==> config.mk <==
export PLATFORM = ihp-sg13g2
export DESIGN_NAME = alu_arbiter
export DESIGN_NICKNAME = d
export VERILOG_FILES = /design/src/rtl/alu_pkg.sv /design/src/rtl/alu_tag_pipe.sv /design/src/rtl/alu_arbiter.sv
export SDC_FILE = /design/constraint.sdc
export NUM_CORES = 1
export LEC_CHECK = 0
export BUFFER_PORTS_ARGS = -buffer_cell sg13g2_buf_4
export CAP_MARGIN = 20
export CORE_ASPECT_RATIO = 1.75
export CORE_MARGIN = 25
export CORE_UTILIZATION = 47
export CTS_CLUSTER_SIZE = 4
export DETAILED_ROUTE_END_ITERATION = 8
export GPL_ROUTABILITY_DRIVEN = 0
export PLACE_DENSITY = 0.94
export SLEW_MARGIN = 25
export SYNTH_ARGS = -nofsm -noshare
export SYNTH_HDL_FRONTEND = slang
export SYNTH_SLANG_ARGS = --single-unit
==> constraint.sdc <==
create_clock -name clock -period 1.6 [get_ports clock]
set_clock_uncertainty 0.15 [all_clocks]
set_input_delay 0 -clock clock [delete_from_list [all_inputs] [get_ports clock]]
set_output_delay 0 -clock clock [all_outputs]
set_load 0.02 [all_outputs]
==> src/rtl/alu_pkg.sv <==
// rtl/alu_pkg.sv - shared ALU encoding constants, tag type and legality check
//
// Purpose : constants and types shared by the ALU arbiter and its tag pipeline.
// Contents: FUNCT7_BASE / FUNCT7_ALT, FUNCT3_ADD_SUB / FUNCT3_SRL_SRA,
//           alu_tag_t {valid, id, illegal}, is_legal(funct3, funct7).
package alu_pkg;

  localparam logic [6:0] FUNCT7_BASE    = 7'b0000000;
  localparam logic [6:0] FUNCT7_ALT     = 7'b0100000;
  localparam logic [2:0] FUNCT3_ADD_SUB = 3'b000;
  localparam logic [2:0] FUNCT3_SRL_SRA = 3'b101;

  typedef struct packed {
    logic valid;
    logic id;
    logic illegal;
  } alu_tag_t;

  // Only SUB and SRA use the alternate funct7; everything else must be base.
  function automatic logic is_legal(input logic [2:0] funct3, input logic [6:0] funct7);
    return (funct7 == FUNCT7_BASE) ||
           ((funct7 == FUNCT7_ALT) &&
            ((funct3 == FUNCT3_ADD_SUB) || (funct3 == FUNCT3_SRL_SRA)));
  endfunction

endpackage

==> src/rtl/alu_tag_pipe.sv <==
// rtl/alu_tag_pipe.sv - fixed-depth shift register of in-flight ALU op tags
//
// Purpose : carries {valid, id, illegal} alongside an op while the ALU works on it.
// Ports   : clock, reset_n (async, active low), clear (sync, drops every tag),
//           tag_in (loaded into stage 0 each cycle), tag_out (last stage).
module alu_tag_pipe
  import alu_pkg::*;
#(
  parameter int DEPTH = 1
) (
  input  logic     clock,
  input  logic     reset_n,
  input  logic     clear,
  input  alu_tag_t tag_in,
  output alu_tag_t tag_out
);

  alu_tag_t r_stage [DEPTH];

  always_ff @(posedge clock or negedge reset_n) begin
    if (!reset_n) begin
      for (int i = 0; i < DEPTH; i++) r_stage[i] <= '0;
    end else if (clear) begin
      for (int i = 0; i < DEPTH; i++) r_stage[i] <= '0;
    end else begin
      r_stage[0] <= tag_in;
      for (int i = 1; i < DEPTH; i++) r_stage[i] <= r_stage[i-1];
    end
  end

  assign tag_out = r_stage[DEPTH-1];

endmodule

==> src/rtl/alu_arbiter.sv <==
// rtl/alu_arbiter.sv - round-robin sharing of one ALU between two requesters
//
// Purpose : grants one of two requesters per cycle, screens illegal encodings,
//           drives the ALU command and routes the registered result back.
// Ports   : clock, reset_n (async, active low), flush;
//           req_valid/req_ready[1:0], req_funct3_k, req_funct7_k,
//           req_operand_{0,1}_k (k = requester);
//           rsp_valid/rsp_error[1:0], rsp_data_0/1 (registered);
//           alu_enable, alu_funct3, alu_funct7, alu_operand_0/1 (combinational),
//           alu_destination (ALU result, ALU_LATENCY cycles after enable).
module alu_arbiter
  import alu_pkg::*;
#(
  parameter int ALU_LATENCY = 1
) (
  input  logic        clock,
  input  logic        reset_n,
  input  logic        flush,
  input  logic [1:0]  req_valid,
  output logic [1:0]  req_ready,
  input  logic [2:0]  req_funct3_0,
  input  logic [2:0]  req_funct3_1,
  input  logic [6:0]  req_funct7_0,
  input  logic [6:0]  req_funct7_1,
  input  logic [31:0] req_operand_0_0,
  input  logic [31:0] req_operand_1_0,
  input  logic [31:0] req_operand_0_1,
  input  logic [31:0] req_operand_1_1,
  output logic [1:0]  rsp_valid,
  output logic [1:0]  rsp_error,
  output logic [31:0] rsp_data_0,
  output logic [31:0] rsp_data_1,
  output logic        alu_enable,
  output logic [2:0]  alu_funct3,
  output logic [6:0]  alu_funct7,
  output logic [31:0] alu_operand_0,
  output logic [31:0] alu_operand_1,
  input  logic [31:0] alu_destination
);

  logic        r_rr_ptr;
  logic [1:0]  r_rsp_valid;
  logic [1:0]  r_rsp_error;
  logic [31:0] r_rsp_data_0;
  logic [31:0] r_rsp_data_1;

  logic        w_grant;
  logic        w_xfer;
  logic        w_legal;
  logic [2:0]  w_funct3;
  logic [6:0]  w_funct7;
  logic [31:0] w_operand_0;
  logic [31:0] w_operand_1;
  alu_tag_t    w_tag_in;
  alu_tag_t    w_tag_last;

  // Contention goes to rr_ptr; otherwise whichever requester is valid.
  assign w_grant = (req_valid == 2'b11) ? r_rr_ptr : req_valid[1];
  // reset_n gating keeps req_ready/alu_enable low while held in reset.
  assign w_xfer    = reset_n & ~flush & (|req_valid);
  assign req_ready = {w_xfer & w_grant, w_xfer & ~w_grant};

  assign w_funct3    = w_grant ? req_funct3_1    : req_funct3_0;
  assign w_funct7    = w_grant ? req_funct7_1    : req_funct7_0;
  assign w_operand_0 = w_grant ? req_operand_0_1 : req_operand_0_0;
  assign w_operand_1 = w_grant ? req_operand_1_1 : req_operand_1_0;
  assign w_legal     = is_legal(w_funct3, w_funct7);

  assign alu_enable    = w_xfer & w_legal;
  assign alu_funct3    = alu_enable ? w_funct3    : '0;
  assign alu_funct7    = alu_enable ? w_funct7    : '0;
  assign alu_operand_0 = alu_enable ? w_operand_0 : '0;
  assign alu_operand_1 = alu_enable ? w_operand_1 : '0;

  always_comb begin
    w_tag_in         = '0;
    w_tag_in.valid   = w_xfer;
    w_tag_in.id      = w_grant;
    w_tag_in.illegal = ~w_legal;
  end

  // The response register below acts as the final tag stage, so the shift
  // register only needs ALU_LATENCY entries to line up with alu_destination.
  alu_tag_pipe #(
    .DEPTH (ALU_LATENCY)
  ) u_tag_pipe (
    .clock   (clock),
    .reset_n (reset_n),
    .clear   (flush),
    .tag_in  (w_tag_in),
    .tag_out (w_tag_last)
  );

  always_ff @(posedge clock or negedge reset_n) begin
    if (!reset_n) begin
      r_rr_ptr <= 1'b0;
    end else if (w_xfer) begin
      r_rr_ptr <= ~w_grant;
    end
  end

  always_ff @(posedge clock or negedge reset_n) begin
    if (!reset_n) begin
      r_rsp_valid  <= '0;
      r_rsp_error  <= '0;
      r_rsp_data_0 <= '0;
      r_rsp_data_1 <= '0;
    end else begin
      r_rsp_valid <= '0;
      r_rsp_error <= '0;
      if (!flush && w_tag_last.valid) begin
        r_rsp_valid[w_tag_last.id] <= 1'b1;
        r_rsp_error[w_tag_last.id] <= w_tag_last.illegal;
        if (w_tag_last.id) begin
          r_rsp_data_1 <= w_tag_last.illegal ? '0 : alu_destination;
        end else begin
          r_rsp_data_0 <= w_tag_last.illegal ? '0 : alu_destination;
        end
      end
    end
  end

  assign rsp_valid  = r_rsp_valid;
  assign rsp_error  = r_rsp_error;
  assign rsp_data_0 = r_rsp_data_0;
  assign rsp_data_1 = r_rsp_data_1;

endmodule

==> results of run 1 <==
-- flip-flops by register name, summed over array words and instances, names as in the netlist --
register	flops
r_rr_ptr	1
rsp_data_0	32
rsp_data_1	32
rsp_error	2
rsp_valid	2
u_tag_pipe.tag_out	3
-- cells in the final DEF (no fill, tap or decap), types with 10 or more instances in the layout --
| cell | n |
|---|---|
| dlygate4sd3_1 | 42 |
| inv_1 | 12 |
| buf_1 | 67 |
| buf_4 | 338 |
| a22oi_1 | 68 |
| nand2_1 | 235 |
| dfrbpq_1 | 71 |
| buf_2 | 10 |
| o21ai_1 | 67 |
| buf_16 | 17 |
-- logic make-up (layout without fill, tap and decap cells) --
kind of cell / count (synthesis) / after routing / share of synthesized area (%)
compound gates: 137 / 137 / 18.7
xor+xnor: 2 / 2 / 0.395
buf+inv: 59 / 493 / 7.06
flops: 72 / 72 / 48.0
other cells: 1 / 6 / 0.0987
simple gates: 254 / 254 / 25.8
-- area by class of cell --
class                      count  area share, %
tie                            6          0.310
multi-input combinational    393           23.6
clock buffer                  17           5.33
timing repair buffer         464           45.2
inverter                       4          0.155
clock inverter                 8          0.310
sequential                    72           25.1
-- worst max-delay path, delay by kind of cell (launching register included) --
family	cells	cell delay, ns
flip-flops	1	0.20
AO/OA/AOI/OAI	1	0.15
buffers and inverters	3	0.45
AND/OR/NAND/NOR	3	0.37
-- layer usage --
layer	global-route usage [%]	up-vias	share of wire, %
Metal5	0.203	-	0.58
Metal4	2.40	30	13
Metal3	24.7	714	44
Metal2	40.5	3186	42
Metal1	-	2692	-
-- metrics by stage --
stage	instances	hold WS, ns	instance area [µm²]	setup slack [ns]
6_report	964	0.0776	14100	-0.0192
5_1_grt	964	0.0824	14100	-0.0880
4_1_cts	951	0.0225	13800	0.00737
3_5_place_dp	884	0.00567	12200	0.0971
3_3_place_gp	884	0.0102	12200	0.218
2_1_floorplan	530	-0.0942	7390	0.488
-- timing repair --
action | 4_1_cts | 5_1_grt
pin swaps | 1 | 19
hold buffers | 42 | 0
setup buffers | 0 | 13
setup endpoints to repair | 38 | 68
gates resized for setup | 17 | 38
endpoints found under the hold margin | 82 | 0
-- where the power goes --
group          internal [µW]  switching, µW
clock                   1510            725
combinational            619            654
sequential              2760            127
total                   4890           1510
-- worst paths after layout --
path / cells past startpoint / slack [ns] / startpoint / endpoint
worst max-delay path: 7 / -0.02 / r_rr_ptr$_DFFE_PN0P_ / alu_operand_0[25]
worst min-delay path: 3 / 0.08 / reset_n / rsp_data_0[13]$_DFFE_PN0P_
worst max register to register: 4 / 0.13 / u_tag_pipe.tag_out[2]$_DFF_PN0_ / rsp_data_0[11]$_DFFE_PN0P_
worst min register to register: 2 / 0.14 / rsp_data_1[23]$_DFFE_PN0P_ / rsp_data_1[23]$_DFFE_PN0P_
max in group asynchronous: 6 / 0.42 / reset_n / rsp_data_1[25]$_DFFE_PN0P_
min in group clock: 4 / 0.08 / req_operand_1_0[23] / alu_operand_1[23]
==> results_dict.tcl, run 1 <==
set metrics [dict create \
    outcome "complete, but fails checks" \
    violations "fanout limit, setup timing" \
    fin_crit_sh_pct 101 \
    required_ns 1.45 \
    grt_pass1_wl_mm 53.2 \
    crit_fanout 8 \
    holdCritPathClass "in2async" \
    fin_util_pct 91.9 \
    synth_cell_type_count 24 \
    metal3_length_mm 18.0 \
    cp_data_arrival_time_ns 1.47 \
    slew_violations 0 \
    tightestPinTransition_ns 0.360 \
    yosysTopAreaCellShare_pct 48.0 \
    routed-via-count 6622 \
    drive_above_1_share_pct 39.3 \
    initial_core_util_pct 48.1 \
    drtIter0Drc 873 \
    fill_cells 363 \
    overflow 0 \
    ff_latch_area_mm2 0.00353 \
    wl_per_cell_um 42.3 \
    synth_area_leaders "dfrbpq_1 (48%), nand2_1 (23%), a22oi_1 (10%), o21ai_1 (8.3%), buf_1 (3.6%)" \
    syn2layout_area_growth_pct 91.1 \
    wl_metal4_mm 5.41 \
    slowest_delay_ns 0.20 \
    drc 0 \
    finalSetupViolCount 2 \
    clock.fmax_mhz 618 \
    dieArea_mm2 0.0312 \
    p_leak_uw 0.274 \
    power_density_mw_per_mm2 455 \
    cp_common_cell "buf_4" \
    drv_fanout 1 \
    period_minus_slack_ns 1.62 \
    cap_violations 0 \
    report.power.total_uw 6400 \
    syn-mean-instance-area_um2 14.0 \
    clock_latency_ns 0.29 \
    cts_tree "done" \
    yosysTopAreaCell "dfrbpq_1" \
    hold_violations 0 \
    htree_num_levels 4 \
    final.setup.tns_ns -0.0369 \
    grt_pass1_vias 5951 \
    grt_max_degree 17 \
    yosys-top-cells-count "nand2_1 (236), dfrbpq_1 (72), a22oi_1 (68), o21ai_1 (67), buf_1 (36)" \
    ys_ff_latch 72 \
    path_class "reg2out" \
    coreArea_mm2 0.0153 \
    irDropWorstVdd_uv 11200 \
    ys_seq_area_share_pct 48.0 \
    grt_usage_pct 16.4 \
    cts-buffers-inserted 17 \
    routed_wl_mm 40.8 \
    avgViaCountPerCell 6.87 \
    critPathSlowestCell "dfrbpq_2" \
    antenna_cells 0 \
    multiInputGateArea_mm2 0.00331 \
    clockRootBuffer "buf_8" \
    critPathLaunchType "flip-flop" \
    hpwl_mm 26.7 \
    path_clk_slew_ns 0.03 \
    rsz0062_at_grt "true" \
    die_y_um 215 \
    antenna_found_initial 0 \
    fp-row-count 43 \
    clock_path_buffers 2 \
    layout_setup_ws_ns -0.0192 \
    cp-end-kind "output port" \
    netlist_area_mm2 0.00736 \
    metal2_length_mm 17.1 \
    cts_sinks 72 \
    io_buffers 323 \
    tap_cells 0 \
    io_pins 330 \
    synth_ff_type "dfrbpq_1" \
    yosysMostFrequentCell "nand2_1" \
    die_x_um 145 \
    synthCells 525 \
    finish.net_count 1143 \
    crit_path_cell_trace "nand2b_2, and2_2, buf_4, buf_1, nand2_1, a22oi_1, buf_4" \
    ant_nets 0 \
    firstDrtPassIters 5 \
    yosysWarnings 1 \
    relSlewSlack_pct 85.7 \
]
(Power assumes the default switching activity.)
==> run 2: changes to the inputs <==
--- a/config.mk
+++ b/config.mk
@@ -5,15 +5,15 @@
 export SDC_FILE = /design/constraint.sdc
 export NUM_CORES = 1
 export LEC_CHECK = 0
-export BUFFER_PORTS_ARGS = -buffer_cell sg13g2_buf_4
 export CAP_MARGIN = 20
 export CORE_ASPECT_RATIO = 1.75
 export CORE_MARGIN = 25
-export CORE_UTILIZATION = 47
+export CORE_UTILIZATION = 55
 export CTS_CLUSTER_SIZE = 4
 export DETAILED_ROUTE_END_ITERATION = 8
+export DONT_BUFFER_PORTS = 1
 export GPL_ROUTABILITY_DRIVEN = 0
-export PLACE_DENSITY = 0.94
+export PLACE_DENSITY = 0.78
 export SLEW_MARGIN = 25
 export SYNTH_ARGS = -nofsm -noshare
 export SYNTH_HDL_FRONTEND = slang
==> results_dict.tcl, run 2 (same netlist as run 1, synthesis figures left out) <==
set metrics [dict create \
    rr_worst_depth 7 \
    path_class "reg2out" \
    place_ws_ns 0.239 \
    drive_above_1_share_pct 16.1 \
    power.net_switching_uw 1180 \
    die_y_um 203 \
    routed-via-count 4652 \
    avgViaCountPerCell 6.79 \
    wl_per_cell_um 39.6 \
    p_leak_uw 0.309 \
    crit_start "r_rr_ptr$_DFFE_PN0P_" \
    antenna_found_initial 1 \
    final_cell_mix "nand2_1 (236), buf_2 (77), dfrbpq_1 (71)" \
    antenna_cells 0 \
    metal3_length_mm 12.4 \
    relSlewSlack_pct 89.9 \
    p_int_uw 4470 \
    clock_path_buffers 2 \
    clock.fmax_mhz 645 \
    cts_sinks 72 \
    fin_crit_sh_pct 96.8 \
    path_clk_slew_ns 0.03 \
    final_common_cell "nand2_1" \
    critPathLaunchType "flip-flop" \
    cts_tree "done" \
    initial_core_util_pct 56.0 \
    grt_pass1_wl_mm 38.0 \
    required_ns 1.45 \
    cp_common_cell "buf_2" \
    hold_violations 0 \
    outcome "complete, but fails checks" \
    slowest_delay_ns 0.19 \
    clkPwrFrac_pct 37.8 \
    drv_fanout 2 \
    holdCritPathClass "in2out" \
    htree_num_levels 4 \
    clockRootBuffer "buf_8" \
    grt_usage_pct 12.6 \
    firstDrtPassIters 4 \
    syn2layout_area_growth_pct 32.1 \
    critPathSlowestCell "dfrbpq_2" \
    violations "fanout limit" \
    cp.depth 8 \
    p_sw_share_pct 20.9 \
    r2r-start "u_tag_pipe.tag_out[2]$_DFF_PN0_" \
    rsz0062_at_grt "true" \
    crit_family "buffers and inverters" \
    coreArea_mm2 0.0131 \
    irDropWorstVdd_uv 6610 \
    routed_wl_mm 27.1 \
    io_buffers 0 \
    design_area_mm2 0.00972 \
    crit_path_cell_trace "nand2_1, and3_2, nand4_1, buf_2, buf_2, buf_2, a22oi_1, buf_2" \
    overflow 0 \
    holdWs_ns 0.00592 \
    rrSetupSlack_ns 0.11 \
    cap_violations 0 \
    fp-row-count 40 \
    tap_cells 0 \
    die_x_um 137 \
    grt_pass1_vias 4379 \
    grt_max_degree 74 \
    crit_buf_inv 4 \
    cts-buffers-inserted 17 \
    crit_fanout 4 \
    hpwl_mm 20.6 \
    drc 0 \
    slew_violations 0 \
    clock_latency_ns 0.28 \
    crit_end "alu_operand_0[0]" \
    drtIter0Drc 315 \
    io_pins 330 \
    tightestPinTransition_ns 0.252 \
    period_minus_slack_ns 1.55 \
    report.power.total_uw 5650 \
    p_comb_share_pct 8.5 \
    cp-end-kind "output port" \
    r2r_end "rsp_data_0[23]$_DFFE_PN0P_" \
    dieArea_mm2 0.0279 \
    seqPwrFrac_pct 53.7 \
    ant_nets 0 \
    cp_data_arrival_time_ns 1.40 \
    finalSetupViolCount 0 \
    place_area_mm2 0.00796 \
    layout_setup_ws_ns 0.0506 \
    wl_metal4_mm 1.49 \
    power_density_mw_per_mm2 581 \
    finish.net_count 864 \
    metal2_length_mm 13.2 \
]
[run 2: cell count changes in the layout (fill, tap and decap cells not counted), sizes merged]
cell	previous run	this run
buf	439	155
dlygate4sd3	42	47
[run 2: layout make-up]
| type | count | area [µm²] |
|---|---|---|
| repair buffers | 185 | 2020 |
| fillers | 524 | 3420 |
| multi-input cells | 393 | 3310 |
| flip-flops and latches | 72 | 3530 |
| inverters | 4 | 21.8 |
| clock buffers | 17 | 749 |
| clock inverters | 8 | 43.5 |
| tie cells | 6 | 43.5 |
[run 2: worst min-delay path by stage]
stage	end	slack, ns	cells past startpoint	start
3_5_place_dp	u_tag_pipe.tag_out[1]$_DFF_PN0_	-0.09	1	flush
4_1_cts	rsp_data_0[8]$_DFFE_PN0P_	-0.33	0	reset_n
6_report	alu_operand_0[4]	0.006	2	req_operand_0_0[4]
2_1_floorplan	u_tag_pipe.tag_out[0]$_DFF_PN0_	-0.09	1	flush
3_3_place_gp	u_tag_pipe.tag_out[1]$_DFF_PN0_	-0.08	1	flush
5_1_grt	alu_operand_0[2]	0.02	2	req_operand_0_0[2]
[run 2: power by group through the flow]
stage / Clock [µW] / Combinational (µW) / Sequential (µW)
final: 2140 / 479 / 3030
after global routing: 2200 / 530 / 3050
after floorplan: 0 / 254 / 2980
after CTS: 2120 / 419 / 3040
after detailed placement: 0 / 326 / 3050
after global placement: 0 / 304 / 3050
[run 2: timing repair]
item,CTS,global route
pin swaps,1,6
gates resized for setup,9,31
endpoints found under the hold margin,141,72
endpoints found under the setup margin,57,67
hold buffers,46,2
setup buffers,1,4
[run 2: per-stage QoR]
stage | utilization (%) | cells | setup TNS [ns]
global placement | 60.6 | 607 | 0
floorplan | - | 530 | 0
finish | 74.0 | 685 | 0
detailed placement | 60.6 | 607 | 0
CTS | 72.5 | 679 | 0
global route | 74.0 | 685 | -0.0436
[run 2: per-layer routing]
metal | up-vias | part of all wire (%) | global-route usage (%)
Metal3 | 258 | 46 | 19.8
Metal5 | - | 0.063 | 0
Metal1 | 2131 | - | -
Metal2 | 2257 | 49 | 31.2
Metal4 | 6 | 5.5 | 0.498
==> run 3: changes to the inputs <==
--- a/config.mk
+++ b/config.mk
@@ -5,6 +5,7 @@
 export SDC_FILE = /design/constraint.sdc
 export NUM_CORES = 1
 export LEC_CHECK = 0
+export ABC_AREA = 1
 export CAP_MARGIN = 20
 export CORE_ASPECT_RATIO = 1.75
 export CORE_MARGIN = 25
==> results_dict.tcl, run 3 <==
set metrics [dict create \
    clock_path_buffers 2 \
    clockRootBuffer "buf_8" \
    seqPwrFrac_pct 53.2 \
    irDropWorstVdd_uv 4890 \
    grt_pass1_wl_mm 34.9 \
    yosys-top-cells-count "mux2_1 (103), nor2b_1 (79), dfrbpq_1 (72), inv_1 (34), a21oi_1 (29)" \
    period_minus_slack_ns 1.77 \
    routed_wl_mm 25.8 \
    violations "fanout limit, setup timing" \
    coreArea_mm2 0.0134 \
    ant_nets 0 \
    cp_common_cell "nand2_2" \
    yosysTopAreaCell "dfrbpq_1" \
    yosysTopAreaCellShare_pct 46.2 \
    hpwl_mm 19.8 \
    die_y_um 206 \
    cts_sinks 72 \
    layout_setup_ws_ns -0.172 \
    io_pins 330 \
    cts_tree "done" \
    io_buffers 0 \
    cp-end-kind "output port" \
    cts-buffers-inserted 17 \
    ys_seq_area_share_pct 46.2 \
    p_int_uw 4780 \
    r2r-start "r_rr_ptr$_DFFE_PN0P_" \
    holdWs_ns 0.0530 \
    yosysMostFrequentCell "mux2_1" \
    crit_family "simple AND/OR/NAND/NOR gates" \
    multiInputGateArea_mm2 0.00363 \
    finish.net_count 763 \
    slew_violations 0 \
    crit_fanout 6 \
    hold_violations 0 \
    drtIter0Drc 242 \
    holdCritPathClass "in2out" \
    tap_cells 0 \
    wl_metal4_um 842 \
    power_density_mw_per_mm2 564 \
    wl_per_cell_um 44.2 \
    crit_path_cell_trace "inv_2, nand2_2, nand2_2, buf_8, nand2_1, nand2_2, nand2_1, nand3_1, nand2_2, nand3_1, buf_2, buf_8, buf_8, nor2b_1, buf_2" \
    dp.cells 506 \
    crit_buf_inv 6 \
    overflow 0 \
    hold_path.startpoint "req_operand_1_0[6]" \
    netlist_area_mm2 0.00763 \
    drv_fanout 2 \
    grt_max_degree 74 \
    ff_latch_area_mm2 0.00353 \
    ys_ff_latch 72 \
    initial_core_util_pct 57.1 \
    clock_latency_ns 0.28 \
    antenna_cells 0 \
    p_comb_share_pct 11.5 \
    slowest_delay_ns 0.18 \
    cp_data_arrival_time_ns 1.62 \
    grt_pass1_vias 3713 \
    power.net_switching_uw 1210 \
    synthCells 428 \
    outcome "complete, but fails checks" \
    metal2_length_mm 12.9 \
    relSlewSlack_pct 90.4 \
    rsz0062_at_grt "true" \
    yosysWarnings 1 \
    fin_crit_sh_pct 111 \
    grt_usage_pct 11.7 \
    p_sw_share_pct 20.2 \
    finalSetupViolCount 69 \
    p_leak_uw 0.305 \
    synth_ff_type "dfrbpq_1" \
    syn2layout_area_growth_pct 39.0 \
    synth_cell_type_count 22 \
    path_class "reg2out" \
    firstDrtPassIters 4 \
    clock.fmax_mhz 564 \
    critPathLaunchType "flip-flop" \
    clkPwrFrac_pct 35.3 \
    finalNonFillerCells 584 \
    htree_num_levels 4 \
    metal3_length_mm 12.1 \
    die_x_um 139 \
    final_cell_mix "mux2_1 (103), dfrbpq_1 (72), buf_2 (51)" \
    crit_start "r_rr_ptr$_DFFE_PN0P_" \
    final_common_cell "mux2_1" \
    path_clk_slew_ns 0.03 \
    syn-mean-instance-area_um2 17.8 \
    avgViaCountPerCell 6.24 \
    fp-row-count 40 \
    routed-via-count 3647 \
    antenna_found_initial 0 \
    cap_violations 0 \
    required_ns 1.45 \
    drive_above_1_share_pct 26.0 \
    tightestPinTransition_ns 0.241 \
    drc 0 \
    fill_cells 415 \
    dieArea_mm2 0.0286 \
    critPathSlowestCell "dfrbpq_1" \
    synth_area_leaders "dfrbpq_1 (46%), mux2_1 (24%), nor2b_1 (9.4%), a21oi_1 (3.4%), buf_1 (2.7%)" \
]
## run 3: changes by cell type in the layout (fill, tap and decap cells not counted), moves of 26 or more
cell	change
a21oi_1	+28
a22oi_1	-68
buf_2	-26
buf_8	+28
inv_1	+29
mux2_1	+103
nand2_1	-227
nor2b_1	+47
nor2b_2	+39
o21ai_1	-52
## run 3: kinds of logic after synthesis
group                  after synthesis  synth area share, %
DFF                                 72                 46.2
buffers and inverters               73                 7.73
other                                1               0.0951
muxes                              103                 24.5
AOI/OAI and AO/OA                   44                 5.23
and+or+nand+nor                    135                 16.2
## run 3: timing repair
item,4_1_cts,5_1_grt
pin swaps,2,4
hold buffers,42,2
setup endpoints to repair,70,75
hold endpoints to repair,140,72
setup buffers,8,2
resized for setup,35,59
## run 3: final timing paths
path                                              endpoint  slack [ns]  depth (start not counted)
min reg2reg                     rsp_data_1[23]$_DFFE_PN0P_        0.21                          2
max                                      alu_operand_0[29]       -0.17                         15
max in group asynchronous       rsp_data_1[10]$_DFFE_PN0P_        0.99                          2
min                                       alu_operand_1[6]        0.05                          2
max reg2reg                u_tag_pipe.tag_out[0]$_DFF_PN0_        0.06                         12
min in group asynchronous           rsp_valid[1]$_DFF_PN0_        0.27                          2
## run 3: area by class of cell
cell class / instances / share of cell area (%)
clock buffer: 17 / 7.06
timing repair buffer: 164 / 22.7
tie: 6 / 0.410
multi-input combinational: 282 / 34.3
clock inverter: 8 / 0.410
sequential: 72 / 33.2
inverter: 35 / 1.86
## run 3: routing by layer
layer / part of all wire [%] / GRT usage (%) / vias to the layer above
Metal3: 47 / 19.0 / 128
Metal1: - / - / 1774
Metal4: 3.3 / 0.176 / 2
Metal5: 0.054 / 0 / -
Metal2: 50 / 28.8 / 1743
## run 3: through the flow
step	util (%)	TNS, ns	area, µm²	setup WS [ns]	total power [µW]
floorplan	-	0	7670	0.409	3560
global placement	62.1	0	8290	0.0138	3700
detailed placement	62.1	-0.171	8290	-0.0330	3730
CTS	75.5	-6.91	10100	-0.122	5940
global route	79.4	-18.06	10600	-0.321	6160
finish	79.4	-8.93	10600	-0.172	5990
## run 3: power groups by stage
stage	Sequential (µW)	Combinational (µW)	Clock, µW
after detailed placement	3210	522	0
after CTS	3190	620	2130
after global placement	3200	504	0
after floorplan	3110	452	0
after global routing	3210	734	2210
final	3180	687	2110
